### config.mk
export PLATFORM = ihp-sg13g2
export DESIGN_NAME = bcd_scan_display_flat
export DESIGN_NICKNAME = d
export VERILOG_FILES = /design/src/rtl/bcd_scan_display_if.sv /design/src/rtl/bcd_scan_display.sv /design/src/flat_wrapper.sv
export SDC_FILE = /design/constraint.sdc
export NUM_CORES = 1
export LEC_CHECK = 0
export ABC_AREA = 1
export BUFFER_PORTS_ARGS = -buffer_cell sg13g2_buf_2
export CAP_MARGIN = 5
export CORE_ASPECT_RATIO = 1.1
export CORE_UTILIZATION = 34
export CTS_CLUSTER_SIZE = 5
export DETAILED_ROUTE_END_ITERATION = 10
export PLACE_DENSITY = 0.62
export SYNTH_ARGS = -nofsm -noshare
export SYNTH_HDL_FRONTEND = slang
export SYNTH_SLANG_ARGS = --single-unit
### constraint.sdc
create_clock -name clk -period 1.86 [get_ports clk]
set_clock_uncertainty 0.05 [all_clocks]
set_input_delay 0.093 -clock clk [delete_from_list [all_inputs] [get_ports clk]]
set_output_delay 0.093 -clock clk [all_outputs]
set_load 0.01 [all_outputs]
### src/rtl/bcd_scan_display_if.sv
//------------------------------------------------------------------------------
// Module   : bcd_scan_display_if
// Brief    : Digit inputs and seven-segment drive bundle for bcd_scan_display.
// Revision : 1.0 - initial release
//------------------------------------------------------------------------------
`default_nettype none

interface bcd_scan_display_if;
  logic [3:0] ones;
  logic [3:0] tens;
  logic       run;
  logic [6:0] seg;
  logic [3:0] an;
  logic       dp;

  modport master (output ones, tens, run, input seg, an, dp);
  modport slave  (input ones, tens, run, output seg, an, dp);
endinterface

`default_nettype wire

### src/rtl/bcd_scan_display.sv
//------------------------------------------------------------------------------
// Module   : bcd_scan_display
// Brief    : Two-digit BCD scan driver for a common-anode 4-digit display,
//            with tear-free sampling, leading-zero blanking and 00 blink.
// Revision : 1.0 - initial release
//------------------------------------------------------------------------------
`default_nettype none

module bcd_scan_display #(
  parameter int REFRESH_DIV = 100000,
  parameter int BLINK_DIV   = 25000000,
  parameter bit BLANK_LZ    = 1'b1
) (
  input  logic               clk,
  input  logic               rst,
  bcd_scan_display_if.slave  bus
);

  localparam int c_REF_W = (REFRESH_DIV > 2) ? $clog2(REFRESH_DIV) : 1;
  localparam int c_BLK_W = (BLINK_DIV > 2) ? $clog2(BLINK_DIV) : 1;
  localparam logic [c_REF_W-1:0] c_REF_LAST = c_REF_W'(REFRESH_DIV - 1);
  localparam logic [c_BLK_W-1:0] c_BLK_LAST = c_BLK_W'(BLINK_DIV - 1);
  localparam logic [6:0] c_SEG_OFF = 7'h7F;
  localparam logic [3:0] c_AN_OFF  = 4'hF;

  logic [c_REF_W-1:0] r_ref_cnt;
  logic [c_BLK_W-1:0] r_blink_cnt;
  logic               r_sel;
  logic               r_blink_ph;
  logic [3:0]         r_ones_q;
  logic [3:0]         r_tens_q;
  logic [6:0]         r_seg;
  logic [3:0]         r_an;
  logic               r_dp;

  logic               w_ref_wrap;
  logic               w_blk_wrap;
  logic               w_zero_hold;
  logic [3:0]         w_digit;
  logic [6:0]         w_seg_nxt;
  logic [3:0]         w_an_nxt;

  function automatic logic [6:0] decode(input logic [3:0] d);
    case (d)
      4'd0:    decode = 7'h40;
      4'd1:    decode = 7'h79;
      4'd2:    decode = 7'h24;
      4'd3:    decode = 7'h30;
      4'd4:    decode = 7'h19;
      4'd5:    decode = 7'h12;
      4'd6:    decode = 7'h02;
      4'd7:    decode = 7'h78;
      4'd8:    decode = 7'h00;
      4'd9:    decode = 7'h10;
      default: decode = 7'h3F;
    endcase
  endfunction

  assign w_ref_wrap  = (r_ref_cnt == c_REF_LAST);
  assign w_blk_wrap  = (r_blink_cnt == c_BLK_LAST);
  assign w_zero_hold = bus.run && (r_ones_q == 4'd0) && (r_tens_q == 4'd0);
  assign w_digit     = r_sel ? r_tens_q : r_ones_q;

  // Blink override beats leading-zero blanking, which beats normal decode.
  always_comb begin
    w_seg_nxt = decode(w_digit);
    w_an_nxt  = r_sel ? 4'b1101 : 4'b1110;
    if (w_zero_hold && r_blink_ph) begin
      w_seg_nxt = c_SEG_OFF;
      w_an_nxt  = c_AN_OFF;
    end else if (r_sel && BLANK_LZ && (r_tens_q == 4'd0)) begin
      w_seg_nxt = c_SEG_OFF;
      w_an_nxt  = c_AN_OFF;
    end
  end

  always_ff @(posedge clk) begin
    if (rst) begin
      r_ref_cnt   <= '0;
      r_sel       <= 1'b0;
      r_blink_cnt <= '0;
      r_blink_ph  <= 1'b0;
      r_ones_q    <= 4'd0;
      r_tens_q    <= 4'd0;
      r_seg       <= c_SEG_OFF;
      r_an        <= c_AN_OFF;
      r_dp        <= 1'b1;
    end else begin
      r_ref_cnt <= w_ref_wrap ? '0 : r_ref_cnt + 1'b1;
      if (w_ref_wrap) begin
        r_sel <= ~r_sel;
        // Sample both digits together only at the end of a full scan.
        if (r_sel) begin
          r_ones_q <= bus.ones;
          r_tens_q <= bus.tens;
        end
      end
      r_blink_cnt <= w_blk_wrap ? '0 : r_blink_cnt + 1'b1;
      if (w_blk_wrap)
        r_blink_ph <= ~r_blink_ph;
      r_seg <= w_seg_nxt;
      r_an  <= w_an_nxt;
      r_dp  <= 1'b1;
    end
  end

  assign bus.seg = r_seg;
  assign bus.an  = r_an;
  assign bus.dp  = r_dp;

endmodule

`default_nettype wire

### src/flat_wrapper.sv
// flat-port wrapper written by rule: the top's interface ports become plain ports
module bcd_scan_display_flat 
#(
  parameter int REFRESH_DIV = 100000,
  parameter int BLINK_DIV   = 25000000,
  parameter bit BLANK_LZ    = 1'b1
)
  (clk, rst, bus_ones, bus_tens, bus_run, bus_seg, bus_an, bus_dp);
  bcd_scan_display_if bus_i ();
  input  logic clk;
  input  logic rst;
  input wire logic [$bits(bus_i.ones)-1:0] bus_ones;
  input wire logic [$bits(bus_i.tens)-1:0] bus_tens;
  input wire logic [$bits(bus_i.run)-1:0] bus_run;
  output wire logic [$bits(bus_i.seg)-1:0] bus_seg;
  output wire logic [$bits(bus_i.an)-1:0] bus_an;
  output wire logic [$bits(bus_i.dp)-1:0] bus_dp;
  assign bus_i.ones = bus_ones;
  assign bus_i.tens = bus_tens;
  assign bus_i.run = bus_run;
  assign bus_seg = bus_i.seg;
  assign bus_an = bus_i.an;
  assign bus_dp = bus_i.dp;
  bcd_scan_display #(.REFRESH_DIV(REFRESH_DIV), .BLINK_DIV(BLINK_DIV), .BLANK_LZ(BLANK_LZ)) u_core (.clk(clk), .rst(rst), .bus(bus_i));
endmodule
Yosys cells after proc, flatten, opt, wreduce, memory -nomap -nowiden:

Memory sizes are Yosys's and may differ from the RTL's. A register that Yosys moved wholly into a read port is not among the register bits.
Cells that the tools add are included.

* register bits after elaboration: 56
* ROM bits: 112
* bits of input ports: 11
* output and inout port bits: 12
* memories kept: 1

Memory list
* (name not given): words 16, width 7, rd ports 1, clocked after memory_dff 1, wr ports 0, line bcd_scan_display.sv:44 `case (d)`

* add/sub/neg operators: 2
* eq/ne operators: 2
* muxes and demuxes: 2
* bitwise logic cells: 2
* reduce and logical (&&, ||, !) cells: 10

Operator list (count)
* adder 25 x 1 -> 25 bit, second input constant: 1
* equality test 25 bit, second input constant: 1
* adder 17 x 1 -> 17 bit, second input constant: 1
* equality test 17 bit, second input constant: 1
* logical NOT 4 bit: 2
* logical AND 1 bit: 4
* two-way mux 4 bit: 1
* OR reduction 2 bit: 2
* OR reduction 3 bit: 1
* two-way mux 2 bit: 1
* inverter 1 bit: 2
* AND reduction 2 bit: 1

Logic depth before layout (Yosys ltp):

Gate-level depths: netlist of the first run.

* word-level depth: 5
* mapped depth: 13
* mapped depth without buffers: 13

Worst setup path before layout of the first run:

OpenSTA, ideal clock, no wires.

* kind: register to register
* from: reg u_core.r_blink_cnt[2]
* to: reg u_core.r_blink_cnt[22]
* library setup time: 0.118 ns
* arrival time: 1.292 ns
* slack: 0.400 ns
* stages on the path, launching flop included: 10
* period minus slack after synthesis: 1.460 ns
* cells stage by stage: dfrbpq_1 > inv_8 > nor3_2 > nand4_1 > nor3_2 > nand4_1 > nor3_2 > and2_1 > nor2_1 > nor2_2

* word-level cells in the longest chain between the ends: 2
* elaborated cells between the ends (all ways): 3
* those cells by class: 1 x add/sub; 1 x eq/ne; 1 x reduce/logical

RTL lines
* start: declaration: line bcd_scan_display.sv:27 `logic [c_BLK_W-1:0] r_blink_cnt;`
* start signal: assignment: line bcd_scan_display.sv:98 `r_blink_cnt <= w_blk_wrap ? '0 : r_blink_cnt + 1'b1;`
* parallel branches: the longest is 2 deep, another holds adder 25 x 1 -> 25 bit

Several ways; the timed one is not identified.
A chain may end at the register's enable or synchronous reset.

Worst setup path after layout of the first run:

Ends and elaborated chain as after synthesis.

==> results of run 1 <==
-- what timing repair did --
action,in CTS,in global routing
endpoints found under the setup margin,0,1
hold endpoints to repair,12,0
setup buffers,0,1
hold buffers,9,0
resized for setup,0,1
-- final cells by class --
class	instances	area (µm²)
clock buffer	17	392
clock inverter	3	16.3
fill	914	8240
inverter	60	339
multi-input combinational	202	1790
sequential	61	2990
tie	64	464
timing repair buffer	36	379
-- final timing paths --
path	start	end
setup / recovery	u_core.r_blink_cnt[2]	u_core.r_blink_cnt[22]
hold / removal	bus_run	u_core.bus.an[0]
setup reg to reg	u_core.r_blink_cnt[2]	u_core.r_blink_cnt[22]
hold reg to reg	u_core.r_ref_cnt[0]	u_core.r_ref_cnt[0]
-- placed cells by master, fill, tap and decap left out, types with 3 or more instances in the layout --
| master | instances |
|---|---|
| tiehi | 64 |
| inv_1 | 62 |
| dfrbpq_1 | 61 |
| nor2_1 | 51 |
| nor3_1 | 40 |
| nand2_1 | 33 |
| buf_2 | 20 |
| o21ai_1 | 18 |
| buf_8 | 16 |
| a21oi_1 | 15 |
| dlygate4sd3_1 | 9 |
| nor3_2 | 8 |
| nand4_1 | 7 |
| buf_1 | 7 |
| nand3_1 | 6 |
| nor4_1 | 6 |
| nand2_2 | 5 |
| nor2b_1 | 4 |
| and3_1 | 3 |
| and2_1 | 3 |
-- where the power goes --
| group | switching (mW) | internal (mW) |
|---|---|---|
| sequential | 0.00538 | 1.78 |
| clock | 0.358 | 0.651 |
| combinational | 0.0425 | 0.0280 |
-- through the flow --
stage	area [µm²]	util, %
floorplan	5630	-
global placement	5810	39.7
detailed placement	5810	39.7
CTS	6360	43.5
global route	6370	43.6
finish	6370	43.6
-- cell families (layout without fill, tap and decap cells) --
logic type,after synthesis,after routing
AO/OA/AOI/OAI,33,33
flip-flops,61,61
other,1,64
buffers and inverters,67,116
XOR/XNOR,1,1
AND/OR/NAND/NOR,168,168
-- critical path, delay by kind of cell (launching register included) --
kind / cells / cell delay, ns
buffers and inverters: 1 / 0.04
DFF: 1 / 0.24
and+or+nand+nor: 8 / 1.22
-- sequential cells by signal (all words and copies together) (netlist names) --
| name | flops |
|---|---|
| u_core.bus.an | 2 |
| u_core.bus.seg | 7 |
| u_core.r_blink_cnt | 25 |
| u_core.r_blink_ph | 1 |
| u_core.r_ones_q | 4 |
| u_core.r_ref_cnt | 17 |
| u_core.r_sel | 1 |
| u_core.r_tens_q | 4 |
-- routing by layer --
metal,part of all wire [%],global-route usage [%],vias to the layer above
Metal2,57,11.3,938
Metal3,41,6.64,26
Metal4,1.9,0,0
Metal1,-,-,1269
Metal5,0,0,-
==> impl_summary.txt, run 1 <==
----------------------------------------------------
[Setup path]
  Crit Path Class ... reg -> reg
  CP Data Required Time ... 2.02 ns
  Nature of the critical path startpoint ... flip-flop
  Data arrival, critical path ... ~1.8 ns
  Highest cell delay on the worst timing path ... roughly 0.26 ns
  Crit. End Element ... flip-flop
  Count of cells along the worst register-to-register path ... 9
  Register-to-Register Setup Slack ... 0.20 ns
  Cell chain of the critical path ... inv_8 -> nor3_2 -> nand4_1 -> nor3_2 -> nand4_1 -> nor3_2 -> and2_1 -> nor2_1 -> nor2_2
  Critical path peak fanout ... 5
  Critical path's slowest cell ... nand4_1
  Cell type with the highest occurrence count on the critical path ... nor3_2

[Logic synthesis]
  Post-Syn Area ... 5170 µm²
  Predominant post-synthesis flop cell ... dfrbpq_1
  Top cell type by total area after synthesis ... dfrbpq_1
  Number of register bits inferred by synthesis ... between 60 and 70
  Top cells by instance count after synthesis ... dfrbpq_1 (61), inv_1 (59), nor2_1 (51), nor3_1 (40), nand2_1 (33)
  Distinct cell type count after synthesis ... 20
  Xor and xnor fraction of the mapped netlist area ... 0.281%
  Biggest area contributors in the synthesized netlist ... dfrbpq_1 (58%), nor2_1 (7.2%), nor3_1 (7.0%)
  Post-Synthesis Cells ... ~330
  Yosys top cell area share ... 57.7%
  Synth warn ... 1
  Multiplexer fraction of the synthesized cell area ... 0%
  Main combinational cell family by area after synthesis ... simple AND/OR/NAND/NOR gates
  Compound-cell area share of the yosys netlist ... 5.79%
  Mean instance size in the synthesized netlist ... about 16 µm²
  Fraction of the yosys area taken by sequential cells ... 57.7%
  Most instantiated library cell after synthesis ... dfrbpq_1
  Simple-Gate Fraction of Synth Area ... 28.5%

[STA]
  Unrepaired setup endpoints after global routing ... no
  Worst-case headroom to the max-slew limit ... 89.9%
  Worst slew pin tran ... around 0.25 ns
  Pins over their fanout limit ... 1
  Hold WS ... 0.174 ns
  TNS Setup ... 0 ns
  Final setup viols ... 0
  Setup slack after layout ... 0.197 ns
  Number of slew-limit violations in the final report ... 0
  Count of endpoints failing hold in the final timing report ... 0
  Max Clk Rate ... 601 MHz
  Post-route fraction of the period consumed by the critical path ... between 80% and 90%
  Final critical delay including setup and external delays ... between 1.5 and 2 ns

[Detailed routing]
  Metal2 routed wirelength after detailed routing ... slightly above 4 mm
  First-iteration detailed-routing DRC count ... 50
  Routed via count ... ~2,200
  Via density per instance ... ~5.0
  Detailed-routed wire length on Metal3 ... 2.93 mm
  Pre-antenna DRT Iters ... 4
  Detailed Route WL ... 7.16 mm
  Total Metal4 wirelength after detailed routing ... 138 µm
  Average routed wire per standard cell ... between 15 and 20 µm
  DR DRC count ... 0
  Number of antenna-violating nets in the routed design ... 0

[Floorplan]
  Initial cell density of the core ... 35.4%
  # rows ... 33
  Number of tap cells inserted ... 0
  Vertical die dimension ... 164 µm
  Core Area ... around 15,000 µm²
  Die W ... 153 µm
  Full die area ... 25,100 µm²
  Top Ports ... 23

[Global route]
  Pin count of the biggest net entering global routing ... 17
  Global-route wire length before repair ... 12.2 mm
  GRT overflow ... 0
  Vias in the first global route ... 2,225
  Total routing usage reported by global routing ... under 10%
  Initial antenna violation count ... 0

[Placed design]
  Number of buffers inserted by port buffering ... 19
  HPWL after DPL ... 5.45 mm
  RePlAce Congestion ... 0.456
  Worst setup slack after placement ... 0.196 ns
  Post-Place Cells ... roughly 410

[Worst hold path]
  Cell depth of the worst min-delay path ... 7
  Class of the tightest hold or removal check ... in -> reg

[CTS]
  Number of clock sinks ... slightly above 60
  Number of H-tree levels ... 4
  Clock Root Buffer ... buf_4
  Inserted Clock Buffers ... 17
  Largest buffer count on any clock path ... 2
  Clock latency on the worst-skew pair ... 0.33 ns
  Clock Pin Slew Worst Setup and Hold Paths ... 0.03 ns
  TritonCTS clock tree ... built

[Final layout]
  # nets final ... between 400 and 500
  Fraction of final layout cells sized beyond drive strength 1 ... approximately an eighth
  Diodes inserted ... 0
  Layout area overhead ... 23.1%
  Number of cells in the finished layout apart from fillers ... approximately 440

[Power]
  Leakage power ... 536 nW
  Maximum vdd drop ... 3450 µV
  Areal power density over the cells ... 450 nW/µm²
  Post-layout total power ... 2.87 mW

[Flow run]
  # Max-Cap Violations ... 0

[Run status]
  Status ... finished with violations
  Violations in the final reports ... fanout limit

----------------------------------------------------
Power figures use the tool's default switching activity.
==> run 2: changes to the inputs <==
==> constraint.sdc (replaced) <==
create_clock -name clk -period 1.86 [get_ports clk]
set_clock_uncertainty 0.05 [all_clocks]
set_input_delay 0.372 -clock clk [delete_from_list [all_inputs] [get_ports clk]]
set_output_delay 0.372 -clock clk [all_outputs]
set_load 0.01 [all_outputs]
==> run 2 against run 1 <==
Against the previous run: the flow still finishes with violations (fanout limit); sequential share of layout area rose by 1.1 points; combinational power down 17%; global-route usage hardly changed; die area did not move; highest routed layer unchanged; largest cell class unchanged; register-to-register slack about the same.
==> impl_summary.txt, run 2 (synthesized netlist as in run 1, its figures left out) <==
----------------------------------------------------
[Final layout]
  Fraction of final layout cells sized beyond drive strength 1 ... 12.2% (+0.25 points)
  # nets final ... 444 (-2.0%)
  Most common library cell in the layout ignoring fill and taps ... tiehi
  Commonest non-fill, non-tap cells in the layout ... tiehi (64), inv_1 (62), dfrbpq_1 (61)
  Most flop-heavy register ... u_core.r_blink_cnt
  Layout area overhead ... 20.3%
  Diodes inserted ... 0 (unchanged)
  Max reg flops ... 25 (unchanged)

[STA]
  Count of endpoints failing hold in the final timing report ... 0 (unchanged)
  Final setup viols ... 0 (unchanged)
  Max Clk Rate ... 601 MHz (about the same)
  Unrepaired setup endpoints after global routing ... no
  Post-route fraction of the period consumed by the critical path ... 89.5% (about the same)
  TNS Setup ... 0 ns (unchanged)
  Number of slew-limit violations in the final report ... 0 (unchanged)
  Worst-case headroom to the max-slew limit ... 89.9% (about the same)
  Worst slew pin tran ... 0.254 ns (+0.00000286 ns)
  Pins over their fanout limit ... 1 (unchanged)
  Final critical delay including setup and external delays ... 1.66 ns (+0.000795 ns)

[CTS]
  Largest buffer count on any clock path ... 2 (unchanged)
  Inserted Clock Buffers ... 17 (unchanged)
  TritonCTS clock tree ... built
  Clock Pin Slew Worst Setup and Hold Paths ... 0.03 ns (about the same)
  Post-CTS Hold Fix Bufs ... 0 (-9)
  Number of H-tree levels ... 4 (unchanged)
  Clock Root Buffer ... buf_4
  Number of clock sinks ... 61 (unchanged)
  Clock latency on the worst-skew pair ... 0.33 ns (about the same)

[Run status]
  Violations in the final reports ... fanout limit
  Status ... finished with violations

[Placed design]
  Number of buffers inserted by port buffering ... 19 (unchanged)
  HPWL after DPL ... 5.45 mm (unchanged)
  RePlAce Congestion ... 0.456 (unchanged)

[Floorplan]
  Initial cell density of the core ... 35.4% (unchanged)
  # rows ... 33 (unchanged)
  Vertical die dimension ... 164 µm (unchanged)
  Number of tap cells inserted ... 0 (unchanged)
  Die W ... 153 µm (unchanged)
  Top Ports ... 23 (unchanged)
  Core Area ... 14,600 µm² (unchanged)
  Full die area ... 25,100 µm² (unchanged)

[Detailed routing]
  Pre-antenna DRT Iters ... 4 (unchanged)
  Average routed wire per standard cell ... 16.3 µm (+0.81%)
  DR DRC count ... 0 (unchanged)
  Via density per instance ... 5.06 (+0.34%)
  Routed via count ... 2,195 (-1.7%)
  Number of antenna-violating nets in the routed design ... 0 (unchanged)
  Detailed Route WL ... 7.08 mm (-1.2%)
  First-iteration detailed-routing DRC count ... 65 (+30%)

[Global route]
  GRT overflow ... 0 (unchanged)
  Vias in the first global route ... 2,191 (-1.5%)
  Total routing usage reported by global routing ... 4.27% (-0.048 points)
  Pin count of the biggest net entering global routing ... 17 (unchanged)
  Initial antenna violation count ... 0 (unchanged)
  Global-route wire length before repair ... 12.1 mm (-1.2%)

[Power]
  Post-layout total power ... 2.86 mW (-0.39%)
  Areal power density over the cells ... 459 nW/µm² (+2.0%)
  Leakage power ... 542 nW (+1.1%)
  Maximum vdd drop ... 3860 µV (+12%)

[Setup path]
  Crit Path Class ... reg -> reg
  Crit. End Element ... flip-flop
  Nature of the critical path startpoint ... flip-flop
  Data arrival, critical path ... 1.83 ns (about the same)
  Critical path peak fanout ... 5 (unchanged)
  CP Data Required Time ... 2.02 ns (about the same)

[Worst hold path]
  Class of the tightest hold or removal check ... in -> reg

[Flow run]
  # Max-Cap Violations ... 0 (unchanged)

----------------------------------------------------
==> run 2: cell types whose count changed in the layout (fill, tap and decap cells not counted) <==
| cell | before | now |
|---|---|---|
| dlygate4sd3_1 | 9 | 0 |
==> run 2: worst paths after layout <==
path | from | to | slack (ns) | cells after the start
setup / recovery | u_core.r_blink_cnt[2] | u_core.r_blink_cnt[22] | 0.20 | 9
hold / removal | rst | u_core.r_blink_cnt[5] | 0.19 | 2
setup reg to reg | u_core.r_blink_cnt[2] | u_core.r_blink_cnt[22] | 0.20 | 9
hold reg to reg | u_core.r_ref_cnt[0] | u_core.r_ref_cnt[0] | 0.23 | 1
==> run 2: repair_timing <==
item	in CTS	in global routing
setup endpoints to repair	0	1
setup buffers	0	1
endpoints found under the hold margin	0	0
gates resized for setup	0	1
==> run 2: area by class of cell <==
cell class / count / area, µm²
fillers: 924 / 8380
flip-flops and latches: 61 / 2990
tie cells: 64 / 464
clock inverters: 3 / 16.3
clock buffers: 17 / 392
inverters: 60 / 339
multi-input cells: 202 / 1790
repair buffers: 27 / 232
==> run 2: critical path, cell delays in order, from the launching register on <==
cell and delay (ns):
dfrbpq_1 0.24, inv_8 0.04, nor3_2 0.14, nand4_1 0.20
nor3_2 0.16, nand4_1 0.26, nor3_2 0.22, and2_1 0.15
nor2_1 0.05, nor2_2 0.04
==> run 2: power breakdown <==
group          total [mW]  switching (mW)  internal (mW)
Clock                1.01           0.359          0.651
Combinational      0.0587          0.0407         0.0179
Sequential           1.79         0.00537           1.78
==> run 2: through the flow <==
stage,worst slack [ns],std cells,area [µm²],utilization [%],hold WS (ns)
floorplan,0.400,394,5630,-,0.196
global placement,0.258,413,5810,39.7,0.205
detailed placement,0.196,413,5810,39.7,0.216
CTS,0.178,433,6210,42.5,0.185
global route,0.0153,434,6230,42.6,0.174
finish,0.196,434,6230,42.6,0.186
==> run 2: per-layer routing <==
metal	vias to the layer above	global-route usage, %	wire length (µm)
Metal1	1251	-	-
Metal2	922	11.1	4050
Metal3	22	6.61	2900
Metal4	0	0	120
Metal5	-	0	0
==> run 3: changes to the inputs <==
--- a/config.mk
+++ b/config.mk
@@ -10,6 +10,7 @@
 export CAP_MARGIN = 5
 export CORE_ASPECT_RATIO = 1.1
 export CORE_UTILIZATION = 34
+export CTS_BUF_LIST = sg13g2_buf_8 sg13g2_buf_16
 export CTS_CLUSTER_SIZE = 5
 export DETAILED_ROUTE_END_ITERATION = 10
 export PLACE_DENSITY = 0.62
==> run 3 against run 2 <==
Against the previous run: the flow still finishes with violations (fanout limit); count of clock-buffer cells in the layout stayed put; first-iteration DRC count down 15%; critical path depth did not move; non-clock buffer count unchanged; via count decreased by 1.0%; routed wire length grew 0.44%; global-route usage up 0.10 points; sequential share of layout area is 2.6 points lower.
==> impl_summary.txt, run 3 (synthesized netlist as in run 1, its figures left out) <==
----------------------------------------------------
[Final layout]
  Layout area overhead ... 27.2%
  Final cell utilization of the core ... 45.1% (+2.4 points)
  # nets final ... 444 (unchanged)
  Most common library cell in the layout ignoring fill and taps ... tiehi
  Commonest non-fill, non-tap cells in the layout ... tiehi (64), inv_1 (62), dfrbpq_1 (61)
  Number of cells in the finished layout apart from fillers ... 434 (unchanged)
  Area of all placed cells without fillers ... 6580 µm² (+5.7%)
  Fraction of final layout cells sized beyond drive strength 1 ... 12.2% (unchanged)
  Most flop-heavy register ... u_core.r_blink_cnt
  Diodes inserted ... 0 (unchanged)
  Max reg flops ... 25 (unchanged)
  # fillers ... 897 (-2.9%)

[Detailed routing]
  Pre-antenna DRT Iters ... 4 (unchanged)
  DR DRC count ... 0 (unchanged)
  Detailed Route WL ... 7.11 mm (+0.44%)
  Number of antenna-violating nets in the routed design ... 0 (unchanged)
  Via density per instance ... 5.01 (-1.0%)
  Routed via count ... 2,173 (-1.0%)
  First-iteration detailed-routing DRC count ... 55 (-15%)
  Average routed wire per standard cell ... 16.4 µm (+0.44%)

[STA]
  TNS Setup ... 0 ns (unchanged)
  Worst slew pin tran ... 0.254 ns (-0.0000210 ns)
  Hold WS ... 0.225 ns (+0.0391 ns)
  Final critical delay including setup and external delays ... 1.66 ns (-0.00634 ns)
  Unrepaired setup endpoints after global routing ... no
  Max Clk Rate ... 603 MHz (+0.38%)
  Number of slew-limit violations in the final report ... 0 (unchanged)
  Pins over their fanout limit ... 1 (unchanged)
  Worst-case headroom to the max-slew limit ... 89.9% (about the same)
  Setup slack after layout ... 0.202 ns (+0.00634 ns)
  Final setup viols ... 0 (unchanged)
  Post-route fraction of the period consumed by the critical path ... 89.1% (-0.34 points)
  Count of endpoints failing hold in the final timing report ... 0 (unchanged)

[Global route]
  GRT overflow ... 0 (unchanged)
  Global-route wire length before repair ... 12.2 mm (+1.2%)
  Total routing usage reported by global routing ... 4.37% (+0.10 points)
  Vias in the first global route ... 2,198 (+0.32%)
  Initial antenna violation count ... 0 (unchanged)
  Pin count of the biggest net entering global routing ... 17 (unchanged)

[Placed design]
  Worst setup slack after placement ... 0.196 ns (unchanged)
  RePlAce Congestion ... 0.456 (unchanged)
  Number of buffers inserted by port buffering ... 19 (unchanged)
  Post-Place Cells ... 413 (unchanged)
  HPWL after DPL ... 5.45 mm (unchanged)
  Cell area after placement ... 5810 µm² (unchanged)

[CTS]
  TritonCTS clock tree ... built
  Clock Root Buffer ... buf_8
  Clock Pin Slew Worst Setup and Hold Paths ... 0.03 ns (about the same)
  Number of clock sinks ... 61 (unchanged)
  Clock latency on the worst-skew pair ... 0.29 ns (-0.04 ns)
  Number of H-tree levels ... 4 (unchanged)
  Largest buffer count on any clock path ... 2 (unchanged)
  Inserted Clock Buffers ... 17 (unchanged)

[Run status]
  Status ... finished with violations
  Violations in the final reports ... fanout limit

[Power]
  Areal power density over the cells ... 548 nW/µm² (+19%)
  Leakage power ... 531 nW (-2.0%)
  Maximum vdd drop ... 3260 µV (-15%)
  Post-layout total power ... 3.60 mW (+26%)

[Setup path]
  Cell type with the highest occurrence count on the critical path ... nor3_2
  Launch point of the worst reg-to-reg path ... u_core.r_blink_cnt[2]
  Crit. End Element ... flip-flop
  Critical path's slowest cell ... nand4_1
  Count of cells along the worst register-to-register path ... 9 (unchanged)
  Critical path peak fanout ... 5 (unchanged)
  Crit Path Class ... reg -> reg
  Nature of the critical path startpoint ... flip-flop
  CP Data Required Time ... 1.98 ns (-0.04 ns)
  Data arrival, critical path ... 1.78 ns (-0.05 ns)
  Worst reg2reg endpoint ... u_core.r_blink_cnt[22]
  Register-to-Register Setup Slack ... 0.20 ns (about the same)
  Cell chain of the critical path ... inv_8 -> nor3_2 -> nand4_1 -> nor3_2 -> nand4_1 -> nor3_2 -> and2_1 -> nor2_1 -> nor2_2
  Highest cell delay on the worst timing path ... 0.26 ns (about the same)

[Floorplan]
  Die W ... 153 µm (unchanged)
  Top Ports ... 23 (unchanged)
  Vertical die dimension ... 164 µm (unchanged)
  Initial cell density of the core ... 35.4% (unchanged)
  Number of tap cells inserted ... 0 (unchanged)
  Full die area ... 25,100 µm² (unchanged)
  Core Area ... 14,600 µm² (unchanged)
  # rows ... 33 (unchanged)

[Worst hold path]
  Class of the tightest hold or removal check ... reg -> reg
  Hold Path End ... u_core.r_ref_cnt[0]
  Cell depth of the worst min-delay path ... 1 (-1)
  Worst Hold Launch ... u_core.r_ref_cnt[0]

[Flow run]
  # Max-Cap Violations ... 0 (unchanged)

----------------------------------------------------
==> run 3: changes by cell type in the layout (fill, tap and decap cells not counted) <==
cell,previous run,this run
buf_8,16,1
buf_16,0,16
buf_4,1,0
==> run 3: how the worst max path moves through the flow <==
stage                                   to                   from  cells after the start  slack, ns
floorplan           u_core.r_blink_cnt[22]  u_core.r_blink_cnt[2]                      9       0.40
detailed placement  u_core.r_blink_cnt[22]  u_core.r_blink_cnt[2]                      9       0.20
global route        u_core.r_blink_cnt[22]  u_core.r_blink_cnt[2]                      9      0.006
global placement    u_core.r_blink_cnt[16]  u_core.r_blink_cnt[2]                     11       0.26
finish              u_core.r_blink_cnt[22]  u_core.r_blink_cnt[2]                      9       0.20
CTS                 u_core.r_blink_cnt[22]  u_core.r_blink_cnt[2]                      9       0.18
==> run 3: layout make-up <==
class | count | area [µm²] | area share (%)
inverters | 60 | 339 | 5.15
repair buffers | 27 | 232 | 3.53
multi-input cells | 202 | 1790 | 27.2
tie cells | 64 | 464 | 7.06
clock inverters | 3 | 16.3 | 0.248
clock buffers | 17 | 749 | 11.4
flip-flops and latches | 61 | 2990 | 45.4
==> run 3: repair_timing <==
item / CTS / global route
hold buffers: 0 / 0
setup endpoints to repair: 0 / 2
setup buffers: 0 / 1
gates resized for setup: 0 / 1
==> run 3: report_power, final <==
part / internal (mW) / total, mW / switching (mW)
Sequential: 1.78 / 1.79 / 0.00545
Combinational: 0.0179 / 0.0586 / 0.0406
Clock: 1.29 / 1.76 / 0.469
Total: 3.09 / 3.60 / 0.515
==> run 3: layer usage <==
metal	vias up	GRT usage (%)	wire, µm
Metal3	10	6.57	2870
Metal5	-	0	0
Metal4	0	0	70
Metal2	908	11.6	4170
Metal1	1255	-	-
==> run 3: worst max-delay path: cells and delay by family (launching register included) <==
family / cells / cell delay (ns)
buffers and inverters: 1 / 0.04
DFF: 1 / 0.24
and+or+nand+nor: 8 / 1.22
